===== src/rtl/ex_stage_if.sv =====
// Bundle between the ID/EX register, the forwarding sources and the execute stage.
// Ports: ID/EX control and operands, the MEM and WB forward sources, and the EX/MEM
// and branch/busy results. The master modport drives inputs; the slave is ex_stage.
interface ex_stage_if;
    // ID/EX control
    logic        MR_in, MW_in, MemtoReg_in, regWE_in, aluSrc_in;
    logic        beq_in, bneq_in, bge_in, blt_in, jmp_in;
    logic [6:0]  opcode_in, func7_in;
    logic [2:0]  func3_in;
    logic [3:0]  alu_op_in;
    // ID/EX operands
    logic [31:0] pc_in, imm_in, rout1_in, rout2_in;
    logic [4:0]  rs1_in, rs2_in, rd_in;
    // forward sources
    logic        mem_fwd_we, wb_fwd_we;
    logic [4:0]  mem_fwd_rd, wb_fwd_rd;
    logic [31:0] mem_fwd_data, wb_fwd_data;
    // stage results
    logic        ex_busy, branch_taken;
    logic [31:0] branch_target;
    logic        MR_out, MW_out, MemtoReg_out, regWE_out;
    logic [31:0] alu_result_out, store_data_out;
    logic [4:0]  rd_out;

    modport master (
        output MR_in, MW_in, MemtoReg_in, regWE_in, aluSrc_in,
               beq_in, bneq_in, bge_in, blt_in, jmp_in,
               opcode_in, func7_in, func3_in, alu_op_in,
               pc_in, imm_in, rout1_in, rout2_in, rs1_in, rs2_in, rd_in,
               mem_fwd_we, mem_fwd_rd, mem_fwd_data, wb_fwd_we, wb_fwd_rd, wb_fwd_data,
        input  ex_busy, branch_taken, branch_target,
               MR_out, MW_out, MemtoReg_out, regWE_out,
               alu_result_out, store_data_out, rd_out
    );

    modport slave (
        input  MR_in, MW_in, MemtoReg_in, regWE_in, aluSrc_in,
               beq_in, bneq_in, bge_in, blt_in, jmp_in,
               opcode_in, func7_in, func3_in, alu_op_in,
               pc_in, imm_in, rout1_in, rout2_in, rs1_in, rs2_in, rd_in,
               mem_fwd_we, mem_fwd_rd, mem_fwd_data, wb_fwd_we, wb_fwd_rd, wb_fwd_data,
        output ex_busy, branch_taken, branch_target,
               MR_out, MW_out, MemtoReg_out, regWE_out,
               alu_result_out, store_data_out, rd_out
    );
endinterface


===== src/rtl/ex_stage.sv =====
// RV32IM execute stage: forwarding, ALU, MUL/DIV, branch resolution, EX/MEM register.
// Latency: 1 edge for all ops; iterative divide takes 34 edges (EX_DIV_EN defined).
// Backpressure: ex_busy (combinational) holds upstream during a divide; EX/MEM gets bubbles.
// Ports: clk, rst (sync, active-high), bus (ex_stage_if.slave).
// Build option: define EX_DIV_EN for the 32-step restoring divider; otherwise divides return 0
// except the divisor-zero and signed-overflow cases.
module ex_stage (
    input  logic       clk,
    input  logic       rst,
    ex_stage_if.slave  bus
);
    localparam logic [6:0] OPC_JALR = 7'b1100111;

    logic [31:0] w_fwd_a, w_fwd_b, w_op_a, w_op_b;
    logic [31:0] w_alu, w_result, w_div_out, w_div_special_res;
    logic        w_busy, w_div_special, w_div_zero, w_div_ovf, w_is_div;
    logic signed [65:0] w_mul_a, w_mul_b, w_mul_p;
    logic        w_take;

    // Forwarding: MEM beats WB, and x0 is never forwarded.
    always_comb begin
        w_fwd_a = bus.rout1_in;
        if (bus.rs1_in != 5'd0 && bus.mem_fwd_we && bus.mem_fwd_rd == bus.rs1_in)
            w_fwd_a = bus.mem_fwd_data;
        else if (bus.rs1_in != 5'd0 && bus.wb_fwd_we && bus.wb_fwd_rd == bus.rs1_in)
            w_fwd_a = bus.wb_fwd_data;

        w_fwd_b = bus.rout2_in;
        if (bus.rs2_in != 5'd0 && bus.mem_fwd_we && bus.mem_fwd_rd == bus.rs2_in)
            w_fwd_b = bus.mem_fwd_data;
        else if (bus.rs2_in != 5'd0 && bus.wb_fwd_we && bus.wb_fwd_rd == bus.rs2_in)
            w_fwd_b = bus.wb_fwd_data;
    end

    assign w_op_a = w_fwd_a;
    assign w_op_b = bus.aluSrc_in ? bus.imm_in : w_fwd_b;

    // One signed 66-bit multiplier covers all four MUL variants: the operand is
    // sign-extended only where that variant treats it as signed (func3 0 is low half, any).
    assign w_mul_a = {{34{w_op_a[31] & (bus.func3_in[1:0] != 2'b11)}}, w_op_a};
    assign w_mul_b = {{34{w_op_b[31] & ~bus.func3_in[1]}}, w_op_b};
    assign w_mul_p = w_mul_a * w_mul_b;

    // Divide special cases finish in one cycle in every build.
    assign w_is_div   = (bus.alu_op_in == 4'd12) && bus.func3_in[2];
    assign w_div_zero = (w_op_b == 32'd0);
    assign w_div_ovf  = ~bus.func3_in[0] && (w_op_a == 32'h8000_0000) && (w_op_b == 32'hFFFF_FFFF);
    assign w_div_special = w_div_zero || w_div_ovf;
    always_comb begin
        if (w_div_zero)
            w_div_special_res = bus.func3_in[1] ? w_op_a : 32'hFFFF_FFFF;
        else
            w_div_special_res = bus.func3_in[1] ? 32'd0 : 32'h8000_0000;
    end

`ifdef EX_DIV_EN
    typedef enum logic [1:0] {S_IDLE, S_DIV, S_DONE} div_state_t;

    div_state_t  r_state;
    logic [4:0]  r_cnt;
    logic [31:0] r_quo, r_rem, r_dvs;
    logic        r_neg_q, r_neg_r, r_is_rem;
    logic        w_div_start, w_signed;
    logic [32:0] w_rem_sh, w_sub;
    logic [31:0] w_q_fix, w_r_fix;

    assign w_signed    = ~bus.func3_in[0];
    assign w_div_start = (r_state == S_IDLE) && w_is_div && !w_div_special;
    assign w_busy      = w_div_start || (r_state == S_DIV);

    // Restoring step: shift the next dividend bit into the partial remainder and
    // subtract the divisor; bit 32 of the difference set means it did not fit.
    assign w_rem_sh = {r_rem, r_quo[31]};
    assign w_sub    = w_rem_sh - {1'b0, r_dvs};

    assign w_q_fix   = r_neg_q ? (32'd0 - r_quo) : r_quo;
    assign w_r_fix   = r_neg_r ? (32'd0 - r_rem) : r_rem;
    // In DONE the latched result wins; ID/EX still shows the divide but is not re-evaluated.
    assign w_div_out = (r_state == S_DONE) ? (r_is_rem ? w_r_fix : w_q_fix) : w_div_special_res;

    always_ff @(posedge clk) begin
        if (rst) begin
            r_state  <= S_IDLE;
            r_cnt    <= 5'd0;
            r_quo    <= 32'd0;
            r_rem    <= 32'd0;
            r_dvs    <= 32'd0;
            r_neg_q  <= 1'b0;
            r_neg_r  <= 1'b0;
            r_is_rem <= 1'b0;
        end else begin
            case (r_state)
                S_IDLE: begin
                    if (w_div_start) begin
                        r_quo    <= (w_signed && w_op_a[31]) ? (32'd0 - w_op_a) : w_op_a;
                        r_dvs    <= (w_signed && w_op_b[31]) ? (32'd0 - w_op_b) : w_op_b;
                        r_rem    <= 32'd0;
                        r_neg_q  <= w_signed && (w_op_a[31] ^ w_op_b[31]);
                        r_neg_r  <= w_signed && w_op_a[31];
                        r_is_rem <= bus.func3_in[1];
                        r_cnt    <= 5'd0;
                        r_state  <= S_DIV;
                    end
                end
                S_DIV: begin
                    if (!w_sub[32]) begin
                        r_rem <= w_sub[31:0];
                        r_quo <= {r_quo[30:0], 1'b1};
                    end else begin
                        r_rem <= w_rem_sh[31:0];
                        r_quo <= {r_quo[30:0], 1'b0};
                    end
                    r_cnt <= r_cnt + 5'd1;
                    if (r_cnt == 5'd31)
                        r_state <= S_DONE;
                end
                S_DONE:  r_state <= S_IDLE;
                default: r_state <= S_IDLE;
            endcase
        end
    end
`else
    assign w_busy    = 1'b0;
    assign w_div_out = w_div_special ? w_div_special_res : 32'd0;
`endif

    always_comb begin
        w_alu = 32'd0;
        case (bus.alu_op_in)
            4'd0:  w_alu = w_op_a + w_op_b;
            4'd1:  w_alu = w_op_a - w_op_b;
            4'd2:  w_alu = w_op_a << w_op_b[4:0];
            4'd3:  w_alu = {31'd0, $signed(w_op_a) < $signed(w_op_b)};
            4'd4:  w_alu = {31'd0, w_op_a < w_op_b};
            4'd5:  w_alu = w_op_a ^ w_op_b;
            4'd6:  w_alu = w_op_a >> w_op_b[4:0];
            4'd7:  w_alu = $signed(w_op_a) >>> w_op_b[4:0];
            4'd8:  w_alu = w_op_a | w_op_b;
            4'd9:  w_alu = w_op_a & w_op_b;
            4'd10: w_alu = w_op_b;
            4'd11: w_alu = bus.pc_in + w_op_b;
            4'd12: begin
                if (bus.func3_in[2])
                    w_alu = w_div_out;
                else if (bus.func3_in[1:0] == 2'b00)
                    w_alu = w_mul_p[31:0];
                else
                    w_alu = w_mul_p[63:32];
            end
            default: w_alu = 32'd0;
        endcase
    end

    assign w_result = bus.jmp_in ? (bus.pc_in + 32'd4) : w_alu;

    // Branches compare forwarded registers, never the immediate.
    assign w_take = bus.jmp_in
                  | (bus.beq_in  & (w_fwd_a == w_fwd_b))
                  | (bus.bneq_in & (w_fwd_a != w_fwd_b))
                  | (bus.bge_in  & ($signed(w_fwd_a) >= $signed(w_fwd_b)))
                  | (bus.blt_in  & ($signed(w_fwd_a) <  $signed(w_fwd_b)));

    assign bus.ex_busy       = w_busy;
    assign bus.branch_taken  = w_take & ~w_busy;
    assign bus.branch_target = w_busy ? 32'd0 :
                               (bus.opcode_in == OPC_JALR) ? ((w_fwd_a + bus.imm_in) & ~32'd1)
                                                           : (bus.pc_in + bus.imm_in);

    always_ff @(posedge clk) begin
        if (rst || w_busy) begin
            bus.MR_out         <= 1'b0;
            bus.MW_out         <= 1'b0;
            bus.MemtoReg_out   <= 1'b0;
            bus.regWE_out      <= 1'b0;
            bus.alu_result_out <= 32'd0;
            bus.store_data_out <= 32'd0;
            bus.rd_out         <= 5'd0;
        end else begin
            bus.MR_out         <= bus.MR_in;
            bus.MW_out         <= bus.MW_in;
            bus.MemtoReg_out   <= bus.MemtoReg_in;
            bus.regWE_out      <= bus.regWE_in;
            bus.alu_result_out <= w_result;
            bus.store_data_out <= w_fwd_b;
            bus.rd_out         <= bus.rd_in;
        end
    end

    logic w_unused_bits;
    assign w_unused_bits = ^{bus.func7_in, w_mul_p[65:64]};
endmodule

===== src/flat_wrapper.sv =====
// flat-port wrapper written by rule: the top's interface ports become plain ports
module ex_stage_flat 
  (clk, rst, bus_MR_in, bus_MW_in, bus_MemtoReg_in, bus_regWE_in, bus_aluSrc_in, bus_beq_in, bus_bneq_in, bus_bge_in, bus_blt_in, bus_jmp_in, bus_opcode_in, bus_func7_in, bus_func3_in, bus_alu_op_in, bus_pc_in, bus_imm_in, bus_rout1_in, bus_rout2_in, bus_rs1_in, bus_rs2_in, bus_rd_in, bus_mem_fwd_we, bus_mem_fwd_rd, bus_mem_fwd_data, bus_wb_fwd_we, bus_wb_fwd_rd, bus_wb_fwd_data, bus_ex_busy, bus_branch_taken, bus_branch_target, bus_MR_out, bus_MW_out, bus_MemtoReg_out, bus_regWE_out, bus_alu_result_out, bus_store_data_out, bus_rd_out);
  ex_stage_if bus_i ();
  input  logic clk;
  input  logic rst;
  input wire logic [$bits(bus_i.MR_in)-1:0] bus_MR_in;
  input wire logic [$bits(bus_i.MW_in)-1:0] bus_MW_in;
  input wire logic [$bits(bus_i.MemtoReg_in)-1:0] bus_MemtoReg_in;
  input wire logic [$bits(bus_i.regWE_in)-1:0] bus_regWE_in;
  input wire logic [$bits(bus_i.aluSrc_in)-1:0] bus_aluSrc_in;
  input wire logic [$bits(bus_i.beq_in)-1:0] bus_beq_in;
  input wire logic [$bits(bus_i.bneq_in)-1:0] bus_bneq_in;
  input wire logic [$bits(bus_i.bge_in)-1:0] bus_bge_in;
  input wire logic [$bits(bus_i.blt_in)-1:0] bus_blt_in;
  input wire logic [$bits(bus_i.jmp_in)-1:0] bus_jmp_in;
  input wire logic [$bits(bus_i.opcode_in)-1:0] bus_opcode_in;
  input wire logic [$bits(bus_i.func7_in)-1:0] bus_func7_in;
  input wire logic [$bits(bus_i.func3_in)-1:0] bus_func3_in;
  input wire logic [$bits(bus_i.alu_op_in)-1:0] bus_alu_op_in;
  input wire logic [$bits(bus_i.pc_in)-1:0] bus_pc_in;
  input wire logic [$bits(bus_i.imm_in)-1:0] bus_imm_in;
  input wire logic [$bits(bus_i.rout1_in)-1:0] bus_rout1_in;
  input wire logic [$bits(bus_i.rout2_in)-1:0] bus_rout2_in;
  input wire logic [$bits(bus_i.rs1_in)-1:0] bus_rs1_in;
  input wire logic [$bits(bus_i.rs2_in)-1:0] bus_rs2_in;
  input wire logic [$bits(bus_i.rd_in)-1:0] bus_rd_in;
  input wire logic [$bits(bus_i.mem_fwd_we)-1:0] bus_mem_fwd_we;
  input wire logic [$bits(bus_i.mem_fwd_rd)-1:0] bus_mem_fwd_rd;
  input wire logic [$bits(bus_i.mem_fwd_data)-1:0] bus_mem_fwd_data;
  input wire logic [$bits(bus_i.wb_fwd_we)-1:0] bus_wb_fwd_we;
  input wire logic [$bits(bus_i.wb_fwd_rd)-1:0] bus_wb_fwd_rd;
  input wire logic [$bits(bus_i.wb_fwd_data)-1:0] bus_wb_fwd_data;
  output wire logic [$bits(bus_i.ex_busy)-1:0] bus_ex_busy;
  output wire logic [$bits(bus_i.branch_taken)-1:0] bus_branch_taken;
  output wire logic [$bits(bus_i.branch_target)-1:0] bus_branch_target;
  output wire logic [$bits(bus_i.MR_out)-1:0] bus_MR_out;
  output wire logic [$bits(bus_i.MW_out)-1:0] bus_MW_out;
  output wire logic [$bits(bus_i.MemtoReg_out)-1:0] bus_MemtoReg_out;
  output wire logic [$bits(bus_i.regWE_out)-1:0] bus_regWE_out;
  output wire logic [$bits(bus_i.alu_result_out)-1:0] bus_alu_result_out;
  output wire logic [$bits(bus_i.store_data_out)-1:0] bus_store_data_out;
  output wire logic [$bits(bus_i.rd_out)-1:0] bus_rd_out;
  assign bus_i.MR_in = bus_MR_in;
  assign bus_i.MW_in = bus_MW_in;
  assign bus_i.MemtoReg_in = bus_MemtoReg_in;
  assign bus_i.regWE_in = bus_regWE_in;
  assign bus_i.aluSrc_in = bus_aluSrc_in;
  assign bus_i.beq_in = bus_beq_in;
  assign bus_i.bneq_in = bus_bneq_in;
  assign bus_i.bge_in = bus_bge_in;
  assign bus_i.blt_in = bus_blt_in;
  assign bus_i.jmp_in = bus_jmp_in;
  assign bus_i.opcode_in = bus_opcode_in;
  assign bus_i.func7_in = bus_func7_in;
  assign bus_i.func3_in = bus_func3_in;
  assign bus_i.alu_op_in = bus_alu_op_in;
  assign bus_i.pc_in = bus_pc_in;
  assign bus_i.imm_in = bus_imm_in;
  assign bus_i.rout1_in = bus_rout1_in;
  assign bus_i.rout2_in = bus_rout2_in;
  assign bus_i.rs1_in = bus_rs1_in;
  assign bus_i.rs2_in = bus_rs2_in;
  assign bus_i.rd_in = bus_rd_in;
  assign bus_i.mem_fwd_we = bus_mem_fwd_we;
  assign bus_i.mem_fwd_rd = bus_mem_fwd_rd;
  assign bus_i.mem_fwd_data = bus_mem_fwd_data;
  assign bus_i.wb_fwd_we = bus_wb_fwd_we;
  assign bus_i.wb_fwd_rd = bus_wb_fwd_rd;
  assign bus_i.wb_fwd_data = bus_wb_fwd_data;
  assign bus_ex_busy = bus_i.ex_busy;
  assign bus_branch_taken = bus_i.branch_taken;
  assign bus_branch_target = bus_i.branch_target;
  assign bus_MR_out = bus_i.MR_out;
  assign bus_MW_out = bus_i.MW_out;
  assign bus_MemtoReg_out = bus_i.MemtoReg_out;
  assign bus_regWE_out = bus_i.regWE_out;
  assign bus_alu_result_out = bus_i.alu_result_out;
  assign bus_store_data_out = bus_i.store_data_out;
  assign bus_rd_out = bus_i.rd_out;
  ex_stage u_core (.clk(clk), .rst(rst), .bus(bus_i));
endmodule

===== config.mk =====
export PLATFORM = ihp-sg13g2
export DESIGN_NAME = ex_stage_flat
export DESIGN_NICKNAME = d
export VERILOG_FILES = /design/src/rtl/ex_stage_if.sv /design/src/rtl/ex_stage.sv /design/src/flat_wrapper.sv
export SDC_FILE = /design/constraint.sdc
export NUM_CORES = 2
export LEC_CHECK = 0
export BUFFER_PORTS_ARGS = -buffer_cell sg13g2_buf_2
export CELL_PAD_IN_SITES_DETAIL_PLACEMENT = 1
export CELL_PAD_IN_SITES_GLOBAL_PLACEMENT = 1
export CORE_MARGIN = 20
export CORE_UTILIZATION = 40
export DETAILED_ROUTE_END_ITERATION = 8
export PLACE_DENSITY = 0.81
export SYNTH_ARGS = -nofsm -noshare
export SYNTH_HDL_FRONTEND = slang
export SYNTH_SLANG_ARGS = --single-unit

===== constraint.sdc =====
create_clock -name clk -period 10.85 [get_ports clk]
set_clock_uncertainty 0.15 [all_clocks]
set_input_delay 2.17 -clock clk [delete_from_list [all_inputs] [get_ports clk]]
set_output_delay 2.17 -clock clk [all_outputs]
set_load 0.02 [all_outputs]

===== ihp-sg13g2_excerpts/config.mk =====
# From ihp-sg13g2/config.mk (excerpt)
# A value set with ?= is a default, which the design's own settings replace.
export DONT_USE_CELLS += \
sg13g2_lgcp_1 \
sg13g2_sighold \
sg13g2_slgcp_1 \
sg13g2_dfrbp_2
export CORE_MARGIN ?= 17.5
export PLACE_DENSITY ?= 0.65
export MIN_ROUTING_LAYER    ?= Metal2
export MAX_ROUTING_LAYER    ?= Metal5

===== ihp-sg13g2_excerpts/tech.lef =====
# From ihp-sg13g2/lef/sg13g2_tech.lef (excerpt)
LAYER Metal2
  TYPE ROUTING ;
  DIRECTION VERTICAL ;
  PITCH 0.48 ;
  WIDTH 0.20 ;
END Metal2
LAYER Metal3
  TYPE ROUTING ;
  DIRECTION HORIZONTAL ;
  PITCH 0.42 ;
  WIDTH 0.20 ;
END Metal3
LAYER Metal4
  TYPE ROUTING ;
  DIRECTION VERTICAL ;
  PITCH 0.48 ;
  WIDTH 0.20 ;
END Metal4
LAYER Metal5
  TYPE ROUTING ;
  DIRECTION HORIZONTAL ;
  PITCH 0.42 ;
  WIDTH 0.20 ;
END Metal5
# From ihp-sg13g2/lef/sg13g2_stdcell.lef (excerpt)
SITE CoreSite
  CLASS CORE ;
  SIZE 0.48 BY 3.78 ;
END CoreSite

===== ihp-sg13g2_excerpts/setRC.tcl =====
# From ihp-sg13g2/setRC.tcl (excerpt)
# Resistance in kohm and capacitance in pF, per um of wire. Final timing uses extracted values instead.
set_layer_rc -layer Metal2 -resistance 2.53519E-03 -capacitance 1.69121E-04
set_layer_rc -layer Metal3 -resistance 1.54329E-03 -capacitance 1.82832E-04
set_layer_rc -layer Metal4 -resistance 6.31424E-04 -capacitance 1.66454E-04
set_layer_rc -layer Metal5 -resistance 6.84051E-04 -capacitance 8.57431E-05
set_wire_rc -signal -resistance 2.07259E-03 -capacitance 1.73072E-04
set_wire_rc -clock -resistance 2.48603E-03 -capacitance 1.44812E-04

===== ihp-sg13g2_excerpts/cells.lib =====
/* Excerpt of the cell library that the flow read, with its values unchanged. Cells: for some kinds
   of gate, the type with the most total area after synthesis. It also covers part of the worst
   setup path after layout. Delay tables are given for some arcs of that path. Everything else is
   left out. */
/* ihp-sg13g2/lib/sg13g2_stdcell_typ_1p20V_25C.lib */
library (sg13g2_stdcell_typ_1p20V_25C) {
  delay_model : table_lookup;
  capacitive_load_unit (1,pf);
  leakage_power_unit : "1pW";
  time_unit : "1ns";
  voltage_unit : "1V";
  input_threshold_pct_fall : 50;
  input_threshold_pct_rise : 50;
  nom_temperature : 25;
  nom_voltage : 1.2;
  output_threshold_pct_fall : 50;
  output_threshold_pct_rise : 50;
  slew_lower_threshold_pct_fall : 20;
  slew_lower_threshold_pct_rise : 20;
  slew_upper_threshold_pct_fall : 80;
  slew_upper_threshold_pct_rise : 80;
  operating_conditions (sg13g2_stdcell_typ_1p20V_25C) {
    process : 1;
    temperature : 25;
    voltage : 1.2;
  }
  lu_table_template (TIMING_DELAY_7x7ds1) {
    variable_1 : input_net_transition;
    variable_2 : total_output_net_capacitance;
  }
  cell (sg13g2_a21oi_2) {
    area : 14.5152;
    pin (Y) {
      direction : "output";
      function : "!((A1*A2)+B1)";
      timing () {
        related_pin : "A2";
        timing_sense : negative_unate;
        timing_type : combinational;
        cell_fall (TIMING_DELAY_7x7ds1) {
          index_1 ("0.0186, 0.0966, 0.174, 0.3294, 0.6408, 1.263, 2.5074");
          index_2 ("0.001, 0.0468, 0.078, 0.1296, 0.216, 0.36, 0.6");
          values ( \
            "0.0407251, 0.137925, 0.202065, 0.307787, 0.48467, 0.778815, 1.269", \
            "0.0687005, 0.175312, 0.239961, 0.345859, 0.522582, 0.817359, 1.30722", \
            "0.0866366, 0.20758, 0.274904, 0.381935, 0.558917, 0.853367, 1.34405", \
            "0.11129, 0.26087, 0.336004, 0.449969, 0.630277, 0.925324, 1.41572", \
            "0.144108, 0.344108, 0.436008, 0.566609, 0.763178, 1.06845, 1.56157", \
            "0.187736, 0.467709, 0.587161, 0.751876, 0.984449, 1.32542, 1.84446", \
            "0.247789, 0.635837, 0.80511, 1.02643, 1.32488, 1.7403, 2.3329" \
          );
        }
      }
    }
    pin (A1) {
      direction : "input";
      capacitance : 0.00581304;
    }
    pin (A2) {
      direction : "input";
      capacitance : 0.00608028;
    }
    pin (B1) {
      direction : "input";
      capacitance : 0.00564011;
    }
  }
  cell (sg13g2_nand2_1) {
    area : 7.2576;
    cell_leakage_power : 81.2456;
    pin (Y) {
      direction : "output";
      function : "!(A*B)";
    }
    pin (A) {
      direction : "input";
      capacitance : 0.00288593;
    }
    pin (B) {
      direction : "input";
      capacitance : 0.00297812;
    }
  }
  cell (sg13g2_nand3_1) {
    area : 9.072;
    pin (Y) {
      direction : "output";
      function : "!(A*B*C)";
      timing () {
        related_pin : "C";
        timing_sense : negative_unate;
        timing_type : combinational;
        cell_rise (TIMING_DELAY_7x7ds1) {
          index_1 ("0.0186, 0.0966, 0.174, 0.3294, 0.6408, 1.263, 2.5074");
          index_2 ("0.001, 0.0234, 0.039, 0.0648, 0.108, 0.18, 0.3");
          values ( \
            "0.0313866, 0.0958941, 0.139441, 0.211636, 0.330721, 0.53022, 0.861751", \
            "0.0617536, 0.139592, 0.184045, 0.255866, 0.375537, 0.575159, 0.906614", \
            "0.0792797, 0.175198, 0.224006, 0.298042, 0.417999, 0.617091, 0.948859", \
            "0.102656, 0.231595, 0.291776, 0.376799, 0.503878, 0.705288, 1.03718", \
            "0.132787, 0.314283, 0.394878, 0.504831, 0.656829, 0.876483, 1.21634", \
            "0.167397, 0.421963, 0.536974, 0.685804, 0.887002, 1.15827, 1.54223", \
            "0.202573, 0.555001, 0.719473, 0.935239, 1.21367, 1.58174, 2.07117" \
          );
        }
      }
    }
    pin (A) {
      direction : "input";
      capacitance : 0.00287977;
    }
    pin (B) {
      direction : "input";
      capacitance : 0.00300949;
    }
    pin (C) {
      direction : "input";
      capacitance : 0.00297917;
    }
  }
  cell (sg13g2_o21ai_1) {
    area : 9.072;
    cell_leakage_power : 126.64;
    pin (Y) {
      direction : "output";
      function : "!((A1+A2)*B1)";
    }
    pin (A1) {
      direction : "input";
      capacitance : 0.00337155;
    }
    pin (A2) {
      direction : "input";
      capacitance : 0.0033406;
    }
    pin (B1) {
      direction : "input";
      capacitance : 0.00320963;
    }
  }
  cell (sg13g2_xnor2_1) {
    area : 14.5152;
    cell_leakage_power : 194.767;
    pin (Y) {
      direction : "output";
      function : "!(A^B)";
    }
    pin (A) {
      direction : "input";
      capacitance : 0.00562179;
    }
    pin (B) {
      direction : "input";
      capacitance : 0.00508831;
    }
  }
}

; Use of the excerpt's cells after synthesis
[synth_cells_by_type]
columns = cell, count, total_area_um2
row1 = xnor2_1, 1666, 24182.3
row2 = nand2_1, 1734, 12584.7
row3 = o21ai_1, 1300, 11793.6
row4 = nand3_1, 389, 3529.0
row5 = a21oi_2, 17, 246.8
row6 = other types (37), 8548, 93376.5
row7 = all cells, 13654, 145712.8

; Cell delays on the worst setup path of the routed design
; With extracted wires. A load is pins plus wire; the timer also models wire resistance, so a delay can differ from the table's value at that load.
[layout_launch]
kind = input port to flip-flop
port_arrival_ns = 2.1700
[layout_arcs]
columns = cell, arc, edges, wire_delay_in_ns, input_slew_ns, load_cap_pF, arc_delay_ns
row1 = buf_2, A to X, fall to fall, 0.0000, 0.0001, 0.0222, 0.0806
row2 = or2_1, A to X, fall to fall, 0.0002, 0.0452, 0.0049, 0.1141
row3 = a221oi_1, B1 to Y, fall to rise, 0.0000, 0.0328, 0.0362, 0.4144
row4 = buf_1, A to X, rise to rise, 0.0012, 0.5003, 0.0105, 0.1857
row5 = buf_1, A to X, rise to rise, 0.0003, 0.0632, 0.0085, 0.0908
row6 = buf_1, A to X, rise to rise, 0.0001, 0.0445, 0.0063, 0.0764
row7 = buf_1, A to X, rise to rise, 0.0001, 0.0356, 0.0078, 0.0770
row8 = buf_1, A to X, rise to rise, 0.0001, 0.0411, 0.0334, 0.1528
row9 = a22oi_1, B1 to Y, rise to fall, 0.0003, 0.1416, 0.0037, 0.0880
row10 = a21o_1, A2 to X, fall to fall, 0.0000, 0.1018, 0.0988, 0.3627
row11 = o21ai_1, A2 to Y, fall to rise, 0.0106, 0.3124, 0.0350, 0.4289
row12 = buf_1, A to X, rise to rise, 0.0002, 0.3899, 0.0629, 0.3200
row13 = [28 not listed], --, --, --, --, --, --
row14 = inv_4, A to Y, fall to rise, 0.0024, 0.0371, 0.0072, 0.0251
row15 = o21ai_1, A1 to Y, rise to fall, 0.0000, 0.0183, 0.0043, 0.0600
row16 = nand3_1, C to Y, fall to rise, 0.0000, 0.0480, 0.0051, 0.0557
row17 = a21oi_1, A1 to Y, rise to fall, 0.0001, 0.0549, 0.0079, 0.0840
row18 = a21oi_2, B1 to Y, fall to rise, 0.0001, 0.0689, 0.0225, 0.1239
row19 = a21o_2, A2 to X, rise to rise, 0.0007, 0.1287, 0.0156, 0.1597
row20 = a21oi_2, A2 to Y, rise to fall, 0.0002, 0.0490, 0.0084, 0.0678
row21 = o21ai_1, A2 to Y, fall to rise, 0.0001, 0.0759, 0.0104, 0.1478
row22 = mux2_1, S to X, rise to rise, 0.0002, 0.1371, 0.0110, 0.1569
row23 = a22oi_1, B1 to Y, rise to fall, 0.0002, 0.0599, 0.0054, 0.0723
row24 = a221oi_1, B2 to Y, fall to rise, 0.0001, 0.0800, 0.0191, 0.2922
row25 = buf_2, A to X, rise to rise, 0.0005, 0.2943, 0.0021, 0.1467
[layout_path_end]
arrival_ns = 10.6752
t_required_ns = 10.8118
setup_slack_ns = 0.1366

==> impl_metrics.json <==
{
  "status": "finished with violations",
  "violations": "fanout limit",
  "drv_cap": 0,
  "antenna_found_initial": 12,
  "finalSetupViolCount": 0,
  "die_h_microns": 644,
  "synth_comb_area_leader": "simple AND/OR/NAND/NOR gates",
  "synth.area.top_cells": "xnor2_1 17%, nand2_1 8.6%, o21ai_1 8.1%, a21oi_1 6.5%, buf_1 6.3%",
  "ys_ff_latch": 73,
  "rows": 158,
  "fmax_mhz": 93.3,
  "syn-cell-area_sq_um": 146000,
  "grt_pass1_vias": 93600,
  "tightestPinTransition_ps": 1290,
  "relSlewSlack_pct": 48.7,
  "cts.path.max_buffers": 2,
  "tap_cells": 0,
  "critPathKind": "in -> reg",
  "area_delta_synth_final_pct": -4.16,
  "drt-total-wl_microns": 534000,
  "postSynthCellCount": 13700,
  "cts_tree": "done",
  "final_util_pct": 38.8,
  "synth.distinct_cells": 42,
  "cts-buffers-inserted": 17,
  "startpoint_type": "input pin",
  "post-route-period-util_pct": 98.7,
  "drv_fanout": 3,
  "yosys.area.top_type_share_pct": 16.6,
  "max_stage_delay_ps": 430,
  "crit_required_ps": 10810,
  "h-tree-depth": 4,
  "cp_max_fo": 8,
  "dieArea_sq_um": 414000,
  "end_kind": "flop",
  "synth_xor_area_share_pct": 21.4,
  "min_period_ps": 10710,
  "vias_per_cell": 7.31,
  "place_area_sq_um": 138000,
  "slowest_stage": "o21ai_1",
  "crit_family": "compound AO/OA/AOI/OAI gates",
  "ctsHoldBuffers": 0,
  "dr.pass1.iters": 5,
  "hold_path_class": "in -> reg",
  "avgSynthCellArea_sq_um": 10.7,
  "clock-sinks": 73,
  "dp_hpwl_microns": 465000,
  "drive_gt1_share_pct": 4.52,
  "path_buf_inv": 14,
  "stdcell_area_sq_um": 140000,
  "synthMuxAreaShare_pct": 3.07,
  "maxSlewViolCount": 0,
  "drc_errors": 0,
  "port_buffers": 350,
  "grt_pass1_wl_microns": 749000,
  "ant_nets": 0,
  "drtIter0Drc": 9429,
  "setup_slack_ps": 137,
  "layout_common_cells": "1,733 x nand2_1, 1,666 x xnor2_1, 1,305 x buf_1",
  "grt_max_degree": 17,
  "pin_count": 359,
  "grt.total_usage_pct": 15.7,
  "clockRootBuffer": "buf_16",
  "hold_viol": 0,
  "arrival_ps": 10680,
  "synth-simple-area-share_pct": 29.8,
  "grt_overflow": 0,
  "timing.setup.tns_ps": 0,
  "initial_core_util_pct": 40.4,
  "place_congestion": 0.730,
  "yosysTopAreaCell": "xnor2_1",
  "synth_compound_area_share_pct": 26.8,
  "wire_per_inst_microns": 39.4,
  "final_common_cell": "nand2_1",
  "final_nets": 13800,
  "dp_worst_setup_slack_ps": 91.6,
  "clk_transition_reported_paths_ps": 20,
  "vias": 99100,
  "ys_seq_area_share_pct": 2.45,
  "core_sq_um": 360000,
  "synth_warnings": 1,
  "die_x_microns": 644
}
[final cells by class]
| class | instances | area (sq um) |
|---|---|---|
| Fill cell | 29400 | 221000 |
| Multi-Input combinational cell | 11200 | 118000 |
| Timing Repair Buffer | 1847 | 14800 |
| Sequential cell | 73 | 3580 |
| Inverter | 315 | 1720 |
| Clock buffer | 17 | 771 |
| Tie cell | 74 | 537 |
| Antenna cell | 11 | 59.9 |
| Clock inverter | 7 | 38.1 |
[synthesized netlist by cell type, drive strengths merged]
cell type  number
buf          2059
nand2        1737
xnor2        1666
o21ai        1300
nor2         1205
a21oi        1060
a221oi        508
xor2          483
a21o          438
a22oi         427
nand3         389
inv           315
nand4         305
mux2          236
nand2b        224
and2          220
or3           204
or2           155
nor2b         154
nor3          150
and3          138
nor4          103
dfrbpq         73
and4           52
or4            25
nand3b         21
mux4            5
tiehi           1
tielo           1
[per-stage QoR]
stage	std cells	hold WS (ps)
6_report	13500	1950
5_1_grt	13500	1900
4_1_cts	13500	1890
3_5_place_dp	13500	2180
3_3_place_gp	13500	2170
2_1_floorplan	13700	2110
[repair_timing]
item                       in CTS  in global routing
setup buffers                   0                 33
resized for setup               0                 12
setup endpoints to repair       0                 16
[metal layers]
metal   wire [microns]  vias to the layer above  track usage, %
Metal5           31000                        -            2.86
Metal4           58500                      981            2.67
Metal3          240000                     6559            26.3
Metal2          204000                    45700            31.4
Metal1               -                    45900               -
[path summary, 6_finish.rpt]
check                    startpoint                             to  depth (start not counted)  slack [ps]
worst max-delay path  bus_rs2_in[0]  u_core.bus.alu_result_out[29]                         52         140
worst min-delay path   bus_rd_in[4]           u_core.bus.rd_out[4]                          2        1950
[flip-flops by register name, summed over array words and instances (netlist names)]
| name | cells |
|---|---|
| u_core.bus.MW_out | 1 |
| u_core.bus.store_data_out | 32 |
| u_core.bus.rd_out | 5 |
| u_core.bus.MR_out | 1 |
| u_core.bus.regWE_out | 1 |
| u_core.bus.MemtoReg_out | 1 |
| u_core.bus.alu_result_out | 32 |
[logic make-up after synthesis]
logic type | Yosys count
flops | 73
simple gates | 5082
mux | 241
xor+xnor | 2149
other cells | 2
buf+inv | 2374
compound gates | 3733
Power is left out: the tool's default activity adds up to more than one toggle a clock period on the data nets, which glitch-free logic cannot reach.
